### src/rtl/snitch_perf_sampler.sv
// Performance-counter sampler: snapshots counters on a periodic or software trigger and streams masked
// entries through a sample FIFO. Define SNITCH_PERF_SAMPLER_TIMESTAMP_EN to attach a 48-bit round timestamp.
module snitch_perf_sampler #(
  parameter int unsigned NumCounters  = 16,
  parameter int unsigned CounterWidth = 48,
  parameter int unsigned FifoDepth    = 8
) (
  input  logic                                      clk_i,
  input  logic                                      rst_i,
  input  logic                                      enable_i,
  input  logic [31:0]                               interval_i,
  input  logic                                      trigger_i,
  input  logic [NumCounters-1:0]                    counter_mask_i,
  input  logic [NumCounters-1:0][CounterWidth-1:0]  counter_i,
  output logic                                      sample_valid_o,
  input  logic                                      sample_ready_i,
  output logic [((NumCounters > 1) ? $clog2(NumCounters) : 1)-1:0] sample_idx_o,
  output logic [CounterWidth-1:0]                   sample_data_o,
  output logic                                      sample_last_o,
  output logic [47:0]                               sample_ts_o,
  output logic                                      busy_o,
  output logic                                      overrun_o,
  input  logic                                      clear_overrun_i
);

  localparam int unsigned IdxW = (NumCounters > 1) ? $clog2(NumCounters) : 1;
  localparam int unsigned PtrW = (FifoDepth > 1) ? $clog2(FifoDepth) : 1;
  localparam logic [PtrW:0] FullCnt = (PtrW+1)'(FifoDepth);

  typedef enum logic [1:0] {
    S_IDLE,
    S_WAIT,
    S_SCAN
  } state_e;

  state_e                                 r_state;
  logic [31:0]                            r_timer;
  logic [NumCounters-1:0][CounterWidth-1:0] r_shadow;
  logic [NumCounters-1:0]                 r_pend;
  logic                                   r_overrun;

  logic [PtrW-1:0]                        r_wr_ptr;
  logic [PtrW-1:0]                        r_rd_ptr;
  logic [PtrW:0]                          r_count;
  logic [CounterWidth-1:0]                r_mem_data [FifoDepth];
  logic [IdxW-1:0]                        r_mem_idx  [FifoDepth];
  logic                                   r_mem_last [FifoDepth];

  logic                                   w_timer_on;
  logic                                   w_tc;
  logic                                   w_trig;
  logic                                   w_full;
  logic                                   w_pop;
  logic                                   w_push;
  logic [IdxW-1:0]                        w_sel_idx;
  logic [NumCounters-1:0]                 w_sel_oh;
  logic                                   w_sel_last;
  logic [CounterWidth-1:0]                w_sel_data;

  // Trigger qualification and FIFO handshake
  assign w_timer_on = (r_state != S_IDLE) && (interval_i != 32'd0);
  assign w_tc       = w_timer_on && (r_timer >= (interval_i - 32'd1));
  assign w_trig     = (trigger_i | w_tc) && (counter_mask_i != '0);
  assign w_full     = (r_count == FullCnt);
  assign w_pop      = sample_valid_o && sample_ready_i;
  assign w_push     = (r_state == S_SCAN) && enable_i && (!w_full || w_pop);

  // Lowest pending index is the next entry of the round
  always_comb begin
    w_sel_idx = '0;
    for (int i = int'(NumCounters) - 1; i >= 0; i--) begin
      if (r_pend[i]) w_sel_idx = IdxW'(i);
    end
  end

  assign w_sel_oh   = r_pend & (~r_pend + NumCounters'(1));
  assign w_sel_last = ((r_pend & ~w_sel_oh) == '0);
  assign w_sel_data = r_shadow[w_sel_idx];

  always_ff @(posedge clk_i) begin
    if (rst_i) begin
      r_state   <= S_IDLE;
      r_timer   <= 32'd0;
      r_shadow  <= '0;
      r_pend    <= '0;
      r_overrun <= 1'b0;
      r_wr_ptr  <= '0;
      r_rd_ptr  <= '0;
      r_count   <= '0;
    end else begin
      if ((r_state == S_SCAN) && w_trig) begin
        r_overrun <= 1'b1;
      end else if (clear_overrun_i) begin
        r_overrun <= 1'b0;
      end

      if (!enable_i || !w_timer_on || w_tc) begin
        r_timer <= 32'd0;
      end else begin
        r_timer <= r_timer + 32'd1;
      end

      case (r_state)
        S_IDLE: begin
          if (enable_i) r_state <= S_WAIT;
        end
        S_WAIT: begin
          if (!enable_i) begin
            r_state <= S_IDLE;
          end else if (w_trig) begin
            r_shadow <= counter_i;
            r_pend   <= counter_mask_i;
            r_state  <= S_SCAN;
          end
        end
        S_SCAN: begin
          if (!enable_i) begin
            r_state <= S_IDLE;
            r_pend  <= '0;
          end else if (w_push) begin
            r_pend <= r_pend & ~w_sel_oh;
            if (w_sel_last) r_state <= S_WAIT;
          end
        end
        default: r_state <= S_IDLE;
      endcase

      // Leaving for IDLE drops everything still queued
      if (!enable_i) begin
        r_wr_ptr <= '0;
        r_rd_ptr <= '0;
        r_count  <= '0;
      end else begin
        if (w_push) r_wr_ptr <= r_wr_ptr + PtrW'(1);
        if (w_pop)  r_rd_ptr <= r_rd_ptr + PtrW'(1);
        r_count <= r_count + (PtrW+1)'(w_push) - (PtrW+1)'(w_pop);
      end
    end
  end

  always_ff @(posedge clk_i) begin
    if (w_push) begin
      r_mem_data[r_wr_ptr] <= w_sel_data;
      r_mem_idx[r_wr_ptr]  <= w_sel_idx;
      r_mem_last[r_wr_ptr] <= w_sel_last;
    end
  end

  assign sample_valid_o = (r_count != '0);
  assign sample_idx_o   = sample_valid_o ? r_mem_idx[r_rd_ptr]  : '0;
  assign sample_data_o  = sample_valid_o ? r_mem_data[r_rd_ptr] : '0;
  assign sample_last_o  = sample_valid_o ? r_mem_last[r_rd_ptr] : 1'b0;
  assign busy_o         = (r_state == S_SCAN);
  assign overrun_o      = r_overrun;

`ifdef SNITCH_PERF_SAMPLER_TIMESTAMP_EN
  logic [47:0] r_ts;
  logic [47:0] r_ts_shadow;
  logic [47:0] r_mem_ts [FifoDepth];

  always_ff @(posedge clk_i) begin
    if (rst_i) begin
      r_ts        <= 48'd0;
      r_ts_shadow <= 48'd0;
    end else begin
      r_ts <= r_ts + 48'd1;
      if ((r_state == S_WAIT) && enable_i && w_trig) r_ts_shadow <= r_ts;
    end
  end

  always_ff @(posedge clk_i) begin
    if (w_push) r_mem_ts[r_wr_ptr] <= r_ts_shadow;
  end

  assign sample_ts_o = sample_valid_o ? r_mem_ts[r_rd_ptr] : 48'd0;
`else
  assign sample_ts_o = 48'd0;
`endif

endmodule

### config.mk
export PLATFORM = ihp-sg13g2
export DESIGN_NAME = snitch_perf_sampler
export DESIGN_NICKNAME = d
export VERILOG_FILES = /design/src/rtl/snitch_perf_sampler.sv
export SDC_FILE = /design/constraint.sdc
export NUM_CORES = 2
export LEC_CHECK = 0
export ABC_AREA = 1
export BUFFER_PORTS_ARGS = -buffer_cell sg13g2_buf_2
export CAP_MARGIN = 10
export CORE_AREA = 18 18 534 537
export CTS_BUF_LIST = sg13g2_buf_8
export DETAILED_ROUTE_END_ITERATION = 8
export DIE_AREA = 0 0 552 555
export PLACE_DENSITY = 0.73
export RECOVER_POWER = 25
export SLEW_MARGIN = 40
export SYNTH_ARGS = -nofsm -noshare
export SYNTH_HDL_FRONTEND = slang
export SYNTH_SLANG_ARGS = --single-unit
### constraint.sdc
create_clock -name clk_i -period 4.6 [get_ports clk_i]
set_clock_uncertainty 0.15 [all_clocks]
set_input_delay 0.23 -clock clk_i [delete_from_list [all_inputs] [get_ports clk_i]]
set_output_delay 0.23 -clock clk_i [all_outputs]
set_load 0.05 [all_outputs]
==> results.py <==
metrics = {
    "worst_setup_path": {
        "start_point_of_the_critical_path": "interval_i[0]",
        "cpPeakStageDelay_ns": 0.32,
        "critPathBufInv": 7,
        "critPathTopFamily": "simple AND/OR/NAND/NOR gates",
        "worst-path-stages": 30,
        "timing.critical_path.arrival_ns": 4.29,
        "r2r_cells": 20,
        "critPathSlowestCell": "sg13g2_nand4_1",
        "timing.critical_path.from_type": "primary input",
        "crit-reg2reg-launch": "r_pend[15]",
        "critPathKind": "in2reg",
        "sort_of_element_at_the_end_of_the_critical_path": "flop",
        "crit_fanout": 8,
        "cp.required_ns": 4.80,
    },
    "detailed_routing": {
        "remaining_drc_errors": 0,
        "wl_metal3_mm": 157.9,
        "detail-route-antenna-nets": 0,
        "wl_per_cell_um": 32.96,
        "totalWireLength_mm": 367.7,
        "drt_first_pass_iters": 5,
        "dr.first_iter.drc_count": 6482,
        "num_vias": 67450,
        "metal4_length_mm": 44.27,
        "route.layer.metal2.wl_mm": 163.2,
        "routed_via_density": 6.046,
        "highest-signal-layer": "Metal5",
    },
    "worst_hold_path": {
        "worst_hold_path_type": "in2reg",
        "hp-start": "rst_i",
        "worst_hold_path_depth": 3,
    },
    "floorplanning": {
        "die_y_um": 555,
        "floorplan.tapcells": 0,
        "num_io_pins": 926,
        "starting_density_of_the_core": 0.4462,
        "fp-row-count": 137,
        "fp.coreArea_um2": 267000,
        "die_width_um": 552,
        "fp.dieArea_um2": 306400,
    },
    "power_and_ir_drop": {
        "p_sw_mw": 15.37,
        "clockPowerShare": 0.161,
        "power_leakage_nw": 8270,
        "internal_power_mw": 23.97,
        "power_switching_share": 0.3906,
        "power_per_cell_area_nw_per_um2": 259.5,
        "share_comb_of_total_power": 0.419,
        "irDropWorstVdd_mv": 7.453,
        "seq_power_share": 0.420,
    },
    "clocking": {
        "worst_skew_pair.late_latency_ns": 0.51,
        "cts.reportedPaths.clkPinSlew_ns": 0.04,
        "clock_tree.htree_level_count": 5,
        "clock_root_cell": "sg13g2_buf_8",
        "post_cts_hold_buffer_count": 788,
        "cts_buffers": 207,
        "cts.path.max_buffers": 4,
        "cts-resized-gates": 0,
        "cts_sink_cnt": 1256,
        "tritoncts_clock_tree": "done",
        "buffer_count_from_post_cts_setup_fixing": 0,
    },
    "placed_design": {
        "hpwlAfterDp_mm": 263.8,
        "place.gp.congestion": 0.6559,
        "placement.setup.worst_slack_ns": 0.05960,
        "portBuffers": 877,
    },
    "job": {
        "cap_violations": 0,
    },
    "timing": {
        "drv_slew": 0,
        "drv_fanout": 1,
        "maxClockFrequency_mhz": 244.4,
        "finalSetupViolations": 0,
        "layout_min_cycle_time_ns": 4.091,
        "tightest_slew_ns": 1.289,
        "final_min_period_over_clock_period": 0.8894,
        "relSlewSlack": 0.4861,
        "finalHoldViolations": 0,
        "fin_ws_ns": 0.5087,
        "finalSetupTns_ns": 0,
        "rsz0062_at_grt": "false",
    },
    "synthesis": {
        "netlist_top_cells_count": "sg13g2_a21oi_1 (1,583), sg13g2_o21ai_1 (1,390), sg13g2_dfrbpq_1 (1,256)",
        "main_combinational_cell_family_by_area_after_synthesis": "compound AO/OA/AOI/OAI gates",
        "synth.avg_cell_area_um2": 15.30,
        "synth_cell_type_count": 32,
        "ys_ff_latch": 1256,
        "synth_top_flop_cell": "sg13g2_dfrbpq_1",
        "syn-instance-count": 7784,
        "post_synth_instance_area_um2": 119100,
        "yosys.area_share.simple": 0.09812,
        "synthXorXnorAreaFrac": 0.001950,
        "post_synthesis_mux_area_share": 0.01478,
        "ys.warnings.count": 1,
        "synth_compound_gate_area_share": 0.2417,
        "synth.most_common_cell": "sg13g2_a21oi_1",
        "netlist.area_leader.share": 0.5166,
        "synth_top_cell_by_area": "sg13g2_dfrbpq_1",
        "synth-seq-area-share": 0.5166,
        "synth.area.top_cells": "sg13g2_dfrbpq_1 (52%), sg13g2_a21oi_1 (12%), sg13g2_o21ai_1 (11%)",
    },
    "finish": {
        "fill_cells": 13810,
        "areaGrowthSynthToFinish_pct": 27.27,
        "share_of_final_layout_standard_cells_stronger_than_drive_strength_1": 0.09970,
        "ff_latch_area_um2": 61530,
        "multi_input_gate_area_in_the_final_layout_um2": 42460,
        "final_net_count": 11970,
    },
    "grt": {
        "globalRouteOverflowTotal": 0,
        "grt_start_max_net_pins": 17,
        "wire_length_of_the_first_global_routing_pass_mm": 522.4,
        "tot_gr_track_use": 0.1497,
        "antenna_found_initial": 4,
        "first_global_vias": 65610,
    },
    "status": {
        "status": "complete, but fails checks",
        "violations": "fanout limit",
    },
}
-- power by group through the flow --
stage | registers, mW | clock network [mW] | logic (mW)
after global routing | 16.6 | 6.73 | 18.2
after global placement | 16.6 | 0 | 15.7
after detailed placement | 16.7 | 0 | 15.9
after CTS | 16.5 | 6.27 | 16.4
after floorplan | 16.5 | 0 | 9.43
final | 16.5 | 6.33 | 16.5
-- state kept, by name, indices dropped and copies added (netlist names), named ones only --
register	count
r_wr_ptr	3
r_shadow	768
r_mem_last	8
r_timer	32
r_state	2
r_pend	16
r_rd_ptr	3
r_mem_idx	32
r_count	4
overrun_o	1
r_mem_data	384
-- area by class of cell --
type / instances / share of cell area
flip-flops and latches: 1256 / 0.4059
multi-input cells: 4787 / 0.2801
repair buffers: 2605 / 0.1831
tie cells: 1304 / 0.06243
inverters: 988 / 0.03552
clock buffers: 211 / 0.03283
diodes: 3 / 0.0001077
clock inverters: 2 / 0.00007181
-- metrics by stage --
stage                       util  total power, mW  hold WS [ns]  cell area [µm²]  cells
after detailed placement  0.5014            32.57        0.1273           133900  10150
final                     0.5679            39.35        0.1229           151600  11160
after floorplan                -            25.97        0.1065           128600   9086
after global placement    0.5014            32.33        0.1238           133900  10150
after global routing      0.5678            41.50       0.02560           151600  11160
after CTS                 0.5683            39.18       0.03003           151700  11150
-- per-layer routing --
metal   vias up  track usage
Metal5        -     0.002189
Metal2    31090       0.3388
Metal1    32080            -
Metal3     4082       0.2336
Metal4      198      0.03629
-- tightest hold or removal path: cells and delay by family --
family,cells,cell delay [ns]
AO/OA/AOI/OAI,1,0.04
buffers and inverters,2,0.45
-- cell usage in the layout, fill, tap and decap left out, types with 46 or more instances in the layout --
cell type,Yosys,final
sg13g2_a21oi_1,1583,1583
sg13g2_a22oi_1,164,164
sg13g2_buf_1,555,959
sg13g2_buf_2,0,846
sg13g2_buf_8,95,216
sg13g2_dfrbpq_1,1256,1256
sg13g2_dlygate4sd3_1,0,788
sg13g2_inv_1,986,988
sg13g2_mux2_1,97,97
sg13g2_nand2_1,709,710
sg13g2_nand2b_1,60,60
sg13g2_nand3_1,46,46
sg13g2_nor2_1,598,601
sg13g2_nor3_1,46,46
sg13g2_o21ai_1,1390,1390
sg13g2_tiehi,1,1256
sg13g2_tielo,1,48
-- cell families (layout without fill, tap and decap cells) --
| family | Yosys count | count (layout) |
|---|---|---|
| compound gates | 3140 | 3140 |
| buf+inv | 1739 | 3806 |
| simple gates | 1534 | 1534 |
| flops | 1256 | 1256 |
| mux | 97 | 97 |
| xor+xnor | 16 | 16 |
| other cells | 2 | 1307 |
-- worst paths after layout --
kind                      endpoint  slack (ns)
setup / recovery     r_shadow[237]        0.51
hold / removal          r_state[0]        0.12
hold reg to reg      r_shadow[754]        0.14
setup reg to reg  r_mem_data[7][7]        0.84
Note: power is estimated with default switching activity, not from simulation.
